<file path="src/rtl/logic_gate_unit.sv">
// Registered bitwise gate unit: applies one of eight gate ops to WIDTH-bit operands and
// returns results with parity through a 2-entry valid/ready buffer, counting accepted beats.
module logic_gate_unit #(
   parameter int unsigned WIDTH = 8,
   parameter int unsigned CNT_W = 16
) (
   input  logic             clk,
   input  logic             rst_n,
   input  logic             in_valid,
   output logic             in_ready,
   input  logic [2:0]       in_op,
   input  logic [WIDTH-1:0] in_a,
   input  logic [WIDTH-1:0] in_b,
   output logic             out_valid,
   input  logic             out_ready,
   output logic [WIDTH-1:0] out_y,
   output logic             out_parity,
   output logic [CNT_W-1:0] txn_count
);

   logic [1:0]       cnt_q, cnt_d;
   logic [WIDTH-1:0] head_y_q, head_y_d;
   logic [WIDTH-1:0] tail_y_q, tail_y_d;
   logic             head_p_q, head_p_d;
   logic             tail_p_q, tail_p_d;
   logic [CNT_W-1:0] txn_q, txn_d;
   logic [WIDTH-1:0] res_y;
   logic             res_p;
   logic             push, pop;

   always_comb begin
      res_y = '0;
      unique case (in_op)
         3'b000: res_y = ~in_a;
         3'b001: res_y = in_a & in_b;
         3'b010: res_y = in_a | in_b;
         3'b011: res_y = in_a ^ in_b;
         3'b100: res_y = ~(in_a & in_b);
         3'b101: res_y = ~(in_a | in_b);
         3'b110: res_y = ~(in_a ^ in_b);
         3'b111: res_y = in_a;
      endcase
      res_p = ^res_y;
   end

   // Ready depends only on occupancy, so a full buffer never accepts even while popping.
   assign in_ready  = rst_n & (cnt_q != 2'd2);
   assign out_valid = (cnt_q != 2'd0);
   assign push      = in_valid & in_ready;
   assign pop       = out_valid & out_ready;

   always_comb begin
      cnt_d    = cnt_q;
      head_y_d = head_y_q;
      head_p_d = head_p_q;
      tail_y_d = tail_y_q;
      tail_p_d = tail_p_q;
      txn_d    = txn_q;
      if (push) begin
         txn_d = txn_q + CNT_W'(1);
      end
      unique case ({push, pop})
         2'b10: begin
            if (cnt_q == 2'd0) begin
               head_y_d = res_y;
               head_p_d = res_p;
            end else begin
               tail_y_d = res_y;
               tail_p_d = res_p;
            end
            cnt_d = cnt_q + 2'd1;
         end
         2'b01: begin
            // Draining to empty keeps the old head visible on out_* (not valid).
            if (cnt_q == 2'd2) begin
               head_y_d = tail_y_q;
               head_p_d = tail_p_q;
            end
            cnt_d = cnt_q - 2'd1;
         end
         2'b11: begin
            // Only reachable at one entry: new beat replaces the departing head.
            head_y_d = res_y;
            head_p_d = res_p;
         end
         default: ;
      endcase
   end

   always_ff @(posedge clk or negedge rst_n) begin
      if (!rst_n) begin
         cnt_q    <= 2'd0;
         head_y_q <= '0;
         head_p_q <= 1'b0;
         tail_y_q <= '0;
         tail_p_q <= 1'b0;
         txn_q    <= '0;
      end else begin
         cnt_q    <= cnt_d;
         head_y_q <= head_y_d;
         head_p_q <= head_p_d;
         tail_y_q <= tail_y_d;
         tail_p_q <= tail_p_d;
         txn_q    <= txn_d;
      end
   end

   assign out_y      = head_y_q;
   assign out_parity = head_p_q;
   assign txn_count  = txn_q;

endmodule
</file>
<file path="config.mk">
export PLATFORM = ihp-sg13g2
export DESIGN_NAME = logic_gate_unit
export DESIGN_NICKNAME = d
export VERILOG_FILES = /design/src/rtl/logic_gate_unit.sv
export SDC_FILE = /design/constraint.sdc
export NUM_CORES = 1
export LEC_CHECK = 0
export BUFFER_PORTS_ARGS = -buffer_cell sg13g2_buf_2
export CAP_MARGIN = 15
export CORE_MARGIN = 20
export CORE_UTILIZATION = 57
export CTS_BUF_LIST = sg13g2_buf_8
export CTS_CLUSTER_SIZE = 5
export DETAILED_ROUTE_END_ITERATION = 10
export GPL_ROUTABILITY_DRIVEN = 0
export GPL_TIMING_DRIVEN = 0
export PLACE_DENSITY = 0.91
export SKIP_LAST_GASP = 1
export SYNTH_ARGS = -nofsm -noshare
export SYNTH_HDL_FRONTEND = slang
export SYNTH_SLANG_ARGS = --single-unit
</file>
<file path="constraint.sdc">
create_clock -name clk -period 1.8 [get_ports clk]
set_input_delay 0 -clock clk [delete_from_list [all_inputs] [get_ports clk]]
set_output_delay 0 -clock clk [all_outputs]
set_load 0.01 [all_outputs]
</file>
<file path="ihp-sg13g2_excerpts/config.mk">
# Some lines of ihp-sg13g2/config.mk
# A value set with ?= is a default, which the design's own settings replace.
export DONT_USE_CELLS += \
sg13g2_lgcp_1 \
sg13g2_sighold \
sg13g2_slgcp_1 \
sg13g2_dfrbp_2
export MIN_ROUTING_LAYER    ?= Metal2
export MAX_ROUTING_LAYER    ?= Metal5
</file>
<file path="ihp-sg13g2_excerpts/tech.lef">
# Some lines of ihp-sg13g2/lef/sg13g2_tech.lef
LAYER Metal1
  TYPE ROUTING ;
  DIRECTION HORIZONTAL ;
  PITCH 0.42 ;
  WIDTH 0.16 ;
END Metal1
LAYER Metal2
  TYPE ROUTING ;
  DIRECTION VERTICAL ;
  PITCH 0.48 ;
  WIDTH 0.20 ;
END Metal2
LAYER Metal3
  TYPE ROUTING ;
  DIRECTION HORIZONTAL ;
  PITCH 0.42 ;
  WIDTH 0.20 ;
END Metal3
LAYER Metal4
  TYPE ROUTING ;
  DIRECTION VERTICAL ;
  PITCH 0.48 ;
  WIDTH 0.20 ;
END Metal4
LAYER Metal5
  TYPE ROUTING ;
  DIRECTION HORIZONTAL ;
  PITCH 0.42 ;
  WIDTH 0.20 ;
END Metal5
# Some lines of ihp-sg13g2/lef/sg13g2_stdcell.lef
SITE CoreSite
  CLASS CORE ;
  SIZE 0.48 BY 3.78 ;
END CoreSite
</file>
<file path="ihp-sg13g2_excerpts/setRC.tcl">
# Some lines of ihp-sg13g2/setRC.tcl
# kohm/um and pF/um, for estimates until the routed wires are extracted.
set_layer_rc -layer Metal2 -resistance 2.53519E-03 -capacitance 1.69121E-04
set_layer_rc -layer Metal3 -resistance 1.54329E-03 -capacitance 1.82832E-04
set_layer_rc -layer Metal4 -resistance 6.31424E-04 -capacitance 1.66454E-04
set_layer_rc -layer Metal5 -resistance 6.84051E-04 -capacitance 8.57431E-05
set_wire_rc -signal -resistance 2.07259E-03 -capacitance 1.73072E-04
set_wire_rc -clock -resistance 2.48603E-03 -capacitance 1.44812E-04
</file>
<file path="ihp-sg13g2_excerpts/cells.lib">
/* Parts of the Liberty data used for synthesis and timing (excerpt, values as in the source).
   Cells: for some kinds of gate, the type with the most instances after synthesis of run 1. Some
   cells of the worst setup path after synthesis of run 1 are included. Delay tables are given for
   some arcs of that path. Other cells, attributes and tables are omitted. */
/* ihp-sg13g2/lib/sg13g2_stdcell_typ_1p20V_25C.lib */
library (sg13g2_stdcell_typ_1p20V_25C) {
  delay_model : table_lookup;
  capacitive_load_unit (1,pf);
  leakage_power_unit : "1pW";
  time_unit : "1ns";
  voltage_unit : "1V";
  nom_temperature : 25;
  nom_voltage : 1.2;
  operating_conditions (sg13g2_stdcell_typ_1p20V_25C) {
    process : 1;
    temperature : 25;
    voltage : 1.2;
  }
  lu_table_template (TIMING_DELAY_7x7ds1) {
    variable_1 : input_net_transition;
    variable_2 : total_output_net_capacitance;
  }
  cell (sg13g2_a21oi_1) {
    area : 9.072;
    cell_leakage_power : 114.477;
    pin (Y) {
      direction : "output";
      function : "!((A1*A2)+B1)";
    }
    pin (A1) {
      direction : "input";
      capacitance : 0.00301392;
    }
    pin (A2) {
      direction : "input";
      capacitance : 0.00304949;
    }
    pin (B1) {
      direction : "input";
      capacitance : 0.00287829;
    }
  }
  cell (sg13g2_and4_1) {
    area : 14.5152;
    pin (X) {
      direction : "output";
      function : "(A*B*C*D)";
      timing () {
        related_pin : "D";
        timing_sense : positive_unate;
        timing_type : combinational;
        cell_rise (TIMING_DELAY_7x7ds1) {
          index_1 ("0.0186, 0.0966, 0.174, 0.3294, 0.6408, 1.263, 2.5074");
          index_2 ("0.001, 0.0234, 0.039, 0.0648, 0.108, 0.18, 0.3");
          values ( \
            "0.139669, 0.222515, 0.268042, 0.340424, 0.460277, 0.659686, 0.992166", \
            "0.167619, 0.250848, 0.296248, 0.368772, 0.488779, 0.688332, 1.02136", \
            "0.188147, 0.272422, 0.317811, 0.390374, 0.51056, 0.710065, 1.04319", \
            "0.219707, 0.306693, 0.352879, 0.425586, 0.545731, 0.74549, 1.07782", \
            "0.266848, 0.358678, 0.406037, 0.478739, 0.599117, 0.799065, 1.13135", \
            "0.328531, 0.433812, 0.482444, 0.556144, 0.67682, 0.876498, 1.209", \
            "0.406744, 0.535035, 0.590055, 0.667628, 0.790693, 0.991839, 1.32368" \
          );
        }
      }
    }
    pin (A) {
      direction : "input";
      capacitance : 0.00236977;
    }
    pin (B) {
      direction : "input";
      capacitance : 0.00249579;
    }
    pin (C) {
      direction : "input";
      capacitance : 0.00249119;
    }
    pin (D) {
      direction : "input";
      capacitance : 0.00249915;
    }
  }
  cell (sg13g2_dfrbpq_1) {
    area : 48.9888;
    cell_leakage_power : 510.516;
    pin (Q) {
      direction : "output";
      function : "IQ";
      timing () {
        related_pin : "CLK";
        timing_sense : non_unate;
        timing_type : rising_edge;
        cell_rise (TIMING_DELAY_7x7ds1) {
          index_1 ("0.0186, 0.0966, 0.174, 0.3294, 0.6408, 1.263, 2.5074");
          index_2 ("0.001, 0.0234, 0.039, 0.0648, 0.108, 0.18, 0.3");
          values ( \
            "0.156312, 0.221556, 0.264872, 0.336742, 0.456284, 0.655461, 0.98727", \
            "0.193883, 0.259702, 0.303134, 0.374646, 0.494267, 0.693571, 1.02603", \
            "0.219552, 0.28525, 0.328671, 0.400172, 0.519756, 0.718981, 1.05283", \
            "0.258003, 0.323679, 0.367198, 0.438686, 0.558207, 0.75734, 1.0894", \
            "0.313349, 0.378983, 0.422406, 0.494019, 0.613563, 0.812697, 1.14462", \
            "0.389671, 0.455303, 0.498808, 0.570266, 0.689911, 0.889149, 1.22102", \
            "0.492522, 0.55849, 0.601935, 0.673454, 0.793027, 0.992345, 1.32417" \
          );
        }
      }
    }
    pin (CLK) {
      direction : "input";
      capacitance : 0.00276968;
    }
    pin (D) {
      direction : "input";
      capacitance : 0.00141962;
    }
    pin (RESET_B) {
      direction : "input";
      capacitance : 0.00508666;
    }
    ff (IQ,IQN) {
      clear : "RESET_B'";
      clocked_on : "CLK";
      next_state : "D";
    }
  }
  cell (sg13g2_nand2_1) {
    area : 7.2576;
    cell_leakage_power : 81.2456;
    pin (Y) {
      direction : "output";
      function : "!(A*B)";
    }
    pin (A) {
      direction : "input";
      capacitance : 0.00288593;
    }
    pin (B) {
      direction : "input";
      capacitance : 0.00297812;
    }
  }
  cell (sg13g2_nand3_1) {
    area : 9.072;
    pin (Y) {
      direction : "output";
      function : "!(A*B*C)";
      timing () {
        related_pin : "C";
        timing_sense : negative_unate;
        timing_type : combinational;
        cell_fall (TIMING_DELAY_7x7ds1) {
          index_1 ("0.0186, 0.0966, 0.174, 0.3294, 0.6408, 1.263, 2.5074");
          index_2 ("0.001, 0.0234, 0.039, 0.0648, 0.108, 0.18, 0.3");
          values ( \
            "0.0571511, 0.192513, 0.285443, 0.439264, 0.696317, 1.12471, 1.839", \
            "0.0828929, 0.223763, 0.317191, 0.471129, 0.728545, 1.15743, 1.87152", \
            "0.099889, 0.250183, 0.344842, 0.499122, 0.756678, 1.18554, 1.8998", \
            "0.123249, 0.295429, 0.395541, 0.55316, 0.811579, 1.24064, 1.95658", \
            "0.153729, 0.37037, 0.482429, 0.65214, 0.919915, 1.35218, 2.06685", \
            "0.191117, 0.4857, 0.621321, 0.817591, 1.11162, 1.56554, 2.29138", \
            "0.248953, 0.650458, 0.832689, 1.07665, 1.42319, 1.93123, 2.70611" \
          );
        }
      }
    }
    pin (A) {
      direction : "input";
      capacitance : 0.00287977;
    }
    pin (B) {
      direction : "input";
      capacitance : 0.00300949;
    }
    pin (C) {
      direction : "input";
      capacitance : 0.00297917;
    }
  }
}
</file>
**Cells and area after synthesis of run 1, for the excerpt's cell types**

Instances and area:

| library cell | count | area (um^2) |
|---|---|---|
| dfrbpq_1 | 36 | 1763.6 |
| a21oi_1 | 26 | 235.9 |
| nand2_1 | 20 | 145.2 |
| nand3_1 | 13 | 117.9 |
| and4_1 | 3 | 43.5 |
| other types (21) | 162 | 1720.0 |
| total | 260 | 4026.1 |

**Cell delays on the worst setup path before layout of run 1**

Ideal clock, no wire load.

- Path kind: flip-flop to flip-flop
- Launch clock arrival: 0.0000 ns

Arc by arc:

| library cell | timing arc | edges | slew at the input (ns) | output load (pF) | cell delay (ns) |
|---|---|---|---|---|---|
| dfrbpq_1 | CLK->Q | rise->rise | 0.0000 | 0.0170 | 0.1938 |
| nand2b_1 | A_N->Y | rise->rise | 0.0785 | 0.0082 | 0.0988 |
| and3_2 | C->X | rise->rise | 0.0531 | 0.0071 | 0.1502 |
| and4_1 | C->X | rise->rise | 0.0418 | 0.0103 | 0.1788 |
| and4_1 | C->X | rise->rise | 0.0679 | 0.0140 | 0.2018 |
| and4_1 | D->X | rise->rise | 0.0810 | 0.0078 | 0.1873 |
| and2_1 | B->X | rise->rise | 0.0580 | 0.0114 | 0.1187 |
| nand3_1 | C->Y | rise->fall | 0.0603 | 0.0051 | 0.0960 |
| xnor2_1 | B->Y | fall->fall | 0.0783 | 0.0014 | 0.0982 |

- Data arrival time: 1.3237 ns
- Data required time: 1.6770 ns
- Path slack: 0.3533 ns

==> results of run 1 <==
worst min-delay path, delay by kind of cell:
family          cells  cell delay (ps)
compound gates      1               40
simple gates        1              100
buf+inv             1               80
metrics by stage:
| stage | cell area (um^2) | hold slack [ps] |
|---|---|---|
| floorplan | 4030 | 70.7 |
| global placement | 4450 | 247 |
| finish | 4830 | 88.6 |
| global route | 4830 | 77.7 |
| detailed placement | 4590 | 249 |
| CTS | 4820 | 80.0 |
power by group:
group	total (mW)	switching (mW)	internal [mW]
clock network	0.583	0.210	0.373
logic	0.621	0.308	0.313
registers	1.55	0.115	1.43
total	2.75	0.632	2.12
metal layers:
metal | part of all wire | vias to the layer above | GRT usage
Metal1 | - | 1081 | -
Metal2 | 0.53 | 910 | 0.205
Metal3 | 0.43 | 58 | 0.111
Metal4 | 0.042 | 0 | 0.00121
Metal5 | 0 | - | 0
cell families (layout without fill, tap and decap cells):
kind of cell / count (synthesis) / count (layout) / share of synthesized area
AND/OR/NAND/NOR: 121 / 121 / 0.273
AO/OA/AOI/OAI: 48 / 48 / 0.121
flip-flops: 36 / 36 / 0.438
XOR/XNOR: 23 / 23 / 0.0829
buffers and inverters: 23 / 102 / 0.0451
multiplexers: 9 / 9 / 0.0406
cell usage after synthesis, drive strengths merged, types with 3 or more instances:
library cell and n:
a21oi 26, a221oi 9, and2 11, and3 9, and4 3, buf 12
dfrbpq 36, inv 11, mux2 9, nand2 20, nand2b 15, nand3 13
nor2 19, nor2b 12, nor4 7, o21ai 12, or2 10, xnor2 16
xor2 7
cell type report:
cell class | instances | share of cell area
clock inverter | 4 | 0.00451
inverter | 11 | 0.0124
timing repair buffer | 66 | 0.118
buffer | 12 | 0.0252
clock buffer | 9 | 0.0440
multi-input combinational | 201 | 0.431
sequential | 36 | 0.365
registers in the layout (all words and copies together), names as in the netlist:
name        cells
cnt_q           2
out_parity      1
out_y           8
tail_p_q        1
tail_y_q        8
txn_count      16
worst min path at each step:
| stage | to | cells past startpoint | from | slack, ps |
|---|---|---|---|---|
| 2_1_floorplan | in_ready | 1 | rst_n | 70 |
| 3_3_place_gp | out_y[1] | 1 | out_y[1] | 250 |
| 3_5_place_dp | out_y[7] | 1 | out_y[7] | 250 |
| 4_1_cts | cnt_q[1] | 3 | out_ready | 80 |
| 5_1_grt | cnt_q[1] | 3 | out_ready | 80 |
| 6_report | cnt_q[1] | 3 | out_ready | 90 |
what timing repair did:
item                                    4_1_cts  5_1_grt
endpoints found under the setup margin        0        7
hold buffers                                  0        0
gates resized for setup                       0        3
setup buffers                                 0        0
==> results.ini, run 1 <==
[power]
powerDensity_mw_per_mm2 = 570
ir_drop_mv = 2.70
p_total_mw = 2.75
p_leak_nw = 145

[global_routing]
grt_pass1_wl_mm = 13.3
grt-ovfl-total = 0
grt_pass1_vias = 2064
grt_use_total = 0.0764
antenna_found_initial = 0
grt_max_degree = 9

[die]
die-width_um = 124
tapCellCount = 0
core_mm2 = 0.00663
io-pin-count = 50
dieArea_mm2 = 0.0154
fp-row-count = 21
die_h_um = 124
start_util = 0.607

[clocking]
clock_latency_ps = 170
htreeDepth = 3
cts.path.max_buffers = 2
cts.clk_slew.worst_paths_ps = 30
cts-buffers-inserted = 9
clkSinkCount = 36
cts_tree = done
clockRootBuffer = buf_8

[sta]
slew_violations = 0
fin_crit_ps = 1620
slew_headroom = 0.879
drv_fanout = 0
fin_skew_ps = 4.09
worst_pin_slew_ps = 303
setup_ws_ps = 178
max_freq_mhz = 616
hold_violations = 0
fin_setup_tns_ps = 0
finalCritPeriodShare = 0.901
setup_violations = 0
rsz0062_at_grt = no

[critical_path]
crit_path_end = out_y[7]
critical-path-max-stage-delay_ps = 220
r2r_slack_ps = 180
cp_common_cell = buf_1
slowest_stage = dfrbpq_1
r2r_start = cnt_q[0]
cp_num_cells = 12
start_kind = flip-flop
path_delay_family = buffers and inverters
crit_type = reg2reg
worst_setup_path_end_kind = flip-flop
cp_max_fo = 8
arrival_ps = 1670
path_cells = nand2b_1, and3_2, buf_1, buf_1, nand2_1, o21ai_1, buf_1, buf_2, buf_1, buf_2, nor2_1, a21oi_1
timing.rr.end = out_y[7]
required_ps = 1850
reg2reg_depth = 12
startpoint = cnt_q[0]
cp_num_buf_inv = 6

[final_layout]
multi_input_area_mm2 = 0.00208
regArea_mm2 = 0.00176
nNetsFinal = 360
drive_gt1_frac = 0.192
layout_common_cells = buf_2, dfrbpq_1, a21oi_1
fin_util = 0.729
fillers = 303
antenna_cells = 0
syn2layout_area_growth_pct = 20.0
instances_no_fill = 339
final_common_cell = buf_2

[detailed_routing]
vias_per_cell = 6.04
route.detailed.drc = 0
wl_metal4_um = 349
dr.pass1.iters = 4
drt_iter0_drc = 137
wl_metal3_mm = 3.60
drtAntennaViolNets = 0
wl_metal2_mm = 4.39
routed_wirelength_mm = 8.34
vias = 2049
routedWlPerCell_um = 24.6

[synthesis]
synth_ff_type = dfrbpq_1
netlist.area_leader.share = 0.438
yosysWarnings = 1
synthTopCellsByArea = dfrbpq_1, a21oi_1, xnor2_1
yosys.area.top_type = dfrbpq_1
syn_avg_cell_area_um2 = 15.5
ys_seq_area_frac = 0.438
yosys_register_bits = 36
synthCells = 260
synth_fp_nets = 283
synthDistinctLibCells = 26
syn_area_mm2 = 0.00403

[placed_design]
place_ws_ps = -143
io_buffers = 47
detailed_place_hpwl_mm = 6.28
dpl.cell_count = 326

[worst_hold_path]
min_path_type = in2reg

[status]
status = completed

[run]
cap_violations = 0

(Power assumes the default switching activity.)
==> run 2: changes to the inputs <==
--- a/config.mk
+++ b/config.mk
@@ -8,13 +8,12 @@
 export BUFFER_PORTS_ARGS = -buffer_cell sg13g2_buf_2
 export CAP_MARGIN = 15
 export CORE_MARGIN = 20
-export CORE_UTILIZATION = 57
+export CORE_UTILIZATION = 60
 export CTS_BUF_LIST = sg13g2_buf_8
 export CTS_CLUSTER_SIZE = 5
 export DETAILED_ROUTE_END_ITERATION = 10
 export GPL_ROUTABILITY_DRIVEN = 0
-export GPL_TIMING_DRIVEN = 0
-export PLACE_DENSITY = 0.91
+export PLACE_DENSITY = 0.95
 export SKIP_LAST_GASP = 1
 export SYNTH_ARGS = -nofsm -noshare
 export SYNTH_HDL_FRONTEND = slang
==> constraint.sdc (replaced) <==
create_clock -name clk -period 1.9 [get_ports clk]
set_input_delay 0 -clock clk [delete_from_list [all_inputs] [get_ports clk]]
set_output_delay 0 -clock clk [all_outputs]
set_load 0.01 [all_outputs]
==> run 2 against run 1 <==
Maximum frequency is 1.5% lower; clock skew about the same; first-iteration DRC count down 30%; setup slack better by 75 ps; die area decreased by 3.4%; critical path depth fell by 4; cell area is 1.8% lower; worst hold slack got worse by 25 ps; critical path type unchanged.
==> results.ini, run 2 (synthesized netlist as in run 1, its figures left out) <==
[critical_path]
start_kind = flip-flop
r2r_start = cnt_q[0]
timing.rr.end = txn_count[15]
cp_max_fo = 7  ; -1
crit_type = reg2reg
r2r_slack_ps = 250  ; +70 ps
reg2reg_depth = 8  ; -4
worst_setup_path_end_kind = flip-flop
required_ps = 1950  ; +100 ps
arrival_ps = 1690  ; +20 ps

[die]
start_util = 0.653  ; +0.0454
dieArea_mm2 = 0.0149  ; -3.4%
io-pin-count = 50  ; unchanged
tapCellCount = 0  ; unchanged
fp-row-count = 20  ; -4.8%
die_h_um = 122  ; -1.7%
core_mm2 = 0.00617  ; -7.0%
die-width_um = 122  ; -1.7%

[clocking]
clockRootBuffer = buf_8
cts.clk_slew.worst_paths_ps = 30  ; about the same
cts_tree = done
clock_latency_ps = 170  ; about the same
cts_setup_buffers = 0  ; unchanged
ctsHoldBuffers = 0  ; unchanged
cts.path.max_buffers = 2  ; unchanged
ctsResizeCount = 0  ; unchanged
clkSinkCount = 36  ; unchanged
htreeDepth = 3  ; unchanged
cts-buffers-inserted = 9  ; unchanged

[placed_design]
detailed_place_hpwl_mm = 6.04  ; -3.9%
place_ws_ps = 262  ; +405 ps
placed_area_mm2 = 0.00451  ; -1.8%
io_buffers = 49  ; +4.3%

[final_layout]
design_area_mm2 = 0.00474  ; -1.8%
syn2layout_area_growth_pct = 17.8
fin_util = 0.769  ; +0.0403
layout_common_cells = buf_2, dfrbpq_1, a21oi_1
final_common_cell = buf_2
nNetsFinal = 353  ; -1.9%
antenna_cells = 0  ; unchanged
drive_gt1_frac = 0.184  ; -0.00801
fillers = 265  ; -13%
largest_register_ffs = 16  ; unchanged

[sta]
hold_ws_ps = 63.5  ; -25.2 ps
max_freq_mhz = 607  ; -1.5%
rsz0062_at_grt = no
fin_skew_ps = 3.91  ; -0.178 ps
fin_setup_tns_ps = 0  ; unchanged
setup_violations = 0  ; unchanged
setup_ws_ps = 252  ; +74.8 ps
hold_violations = 0  ; unchanged
worst_pin_slew_ps = 299  ; -3.84 ps
drv_fanout = 0  ; unchanged
slew_headroom = 0.881  ; +0.00153
finalCritPeriodShare = 0.867  ; -0.0342
slew_violations = 0  ; unchanged
fin_crit_ps = 1650  ; +25.2 ps

[worst_hold_path]
min_path_type = in2async

[global_routing]
antenna_found_initial = 0  ; unchanged
grt_pass1_vias = 2028  ; -1.7%
grt-ovfl-total = 0  ; unchanged
grt_use_total = 0.0772  ; +0.000807
grt_pass1_wl_mm = 12.7  ; -4.4%
grt_max_degree = 9  ; unchanged

[detailed_routing]
drt_iter0_drc = 96  ; -30%
dr.pass1.iters = 4  ; unchanged
drtAntennaViolNets = 0  ; unchanged
vias_per_cell = 6.10  ; +0.86%
vias = 2024  ; -1.2%
route.detailed.drc = 0  ; unchanged
routedWlPerCell_um = 23.5  ; -4.5%
routed_wirelength_mm = 7.80  ; -6.5%

[power]
p_leak_nw = 121  ; -16%
ir_drop_mv = 5.87  ; +120%
powerDensity_mw_per_mm2 = 549  ; -3.7%

[status]
status = completed

[run]
cap_violations = 0  ; unchanged

## run 2: worst max-delay path, cell delays in order, from the launching register on
cell and delay (ps):
dfrbpq_1 230, nand2b_1 120, and3_2 210, and4_1 200, and4_1 220, and4_1 200, and2_1 130, nand3_1 100
xnor2_1 110
## run 2: routing by layer
layer | wire (um) | track usage | vias up
Metal5 | 0 | 0 | -
Metal3 | 3020 | 0.111 | 64
Metal1 | - | - | 1060
Metal2 | 4480 | 0.209 | 900
Metal4 | 294 | 0.000976 | 0
## run 2: worst max-delay path by stage
stage          startpoint       endpoint  slack [ps]
2_1_floorplan    cnt_q[0]  txn_count[15]         450
3_3_place_gp     cnt_q[0]  txn_count[15]         350
3_5_place_dp     cnt_q[0]  txn_count[15]         260
4_1_cts          cnt_q[0]  txn_count[15]         240
5_1_grt          cnt_q[0]  txn_count[15]         130
6_report         cnt_q[0]  txn_count[15]         250
## run 2: final cells by class
| class | instances | area, um^2 | share of cell area |
|---|---|---|---|
| inverters | 11 | 59.9 | 0.0126 |
| flip-flops and latches | 36 | 1760 | 0.372 |
| clock inverters | 4 | 21.8 | 0.00459 |
| repair buffers | 71 | 604 | 0.127 |
| clock buffers | 9 | 212 | 0.0448 |
| multi-input cells | 201 | 2080 | 0.439 |
## run 2: power by group
part / total (mW) / internal (mW) / switching [mW]
Sequential: 1.47 / 1.36 / 0.110
Clock: 0.565 / 0.353 / 0.211
Combinational: 0.570 / 0.287 / 0.283
## run 2: per-stage QoR
step | std cells | power, mW
floorplan | 260 | 1.80
global placement | 319 | 2.01
detailed placement | 319 | 2.04
CTS | 332 | 2.62
global route | 332 | 2.73
finish | 332 | 2.60
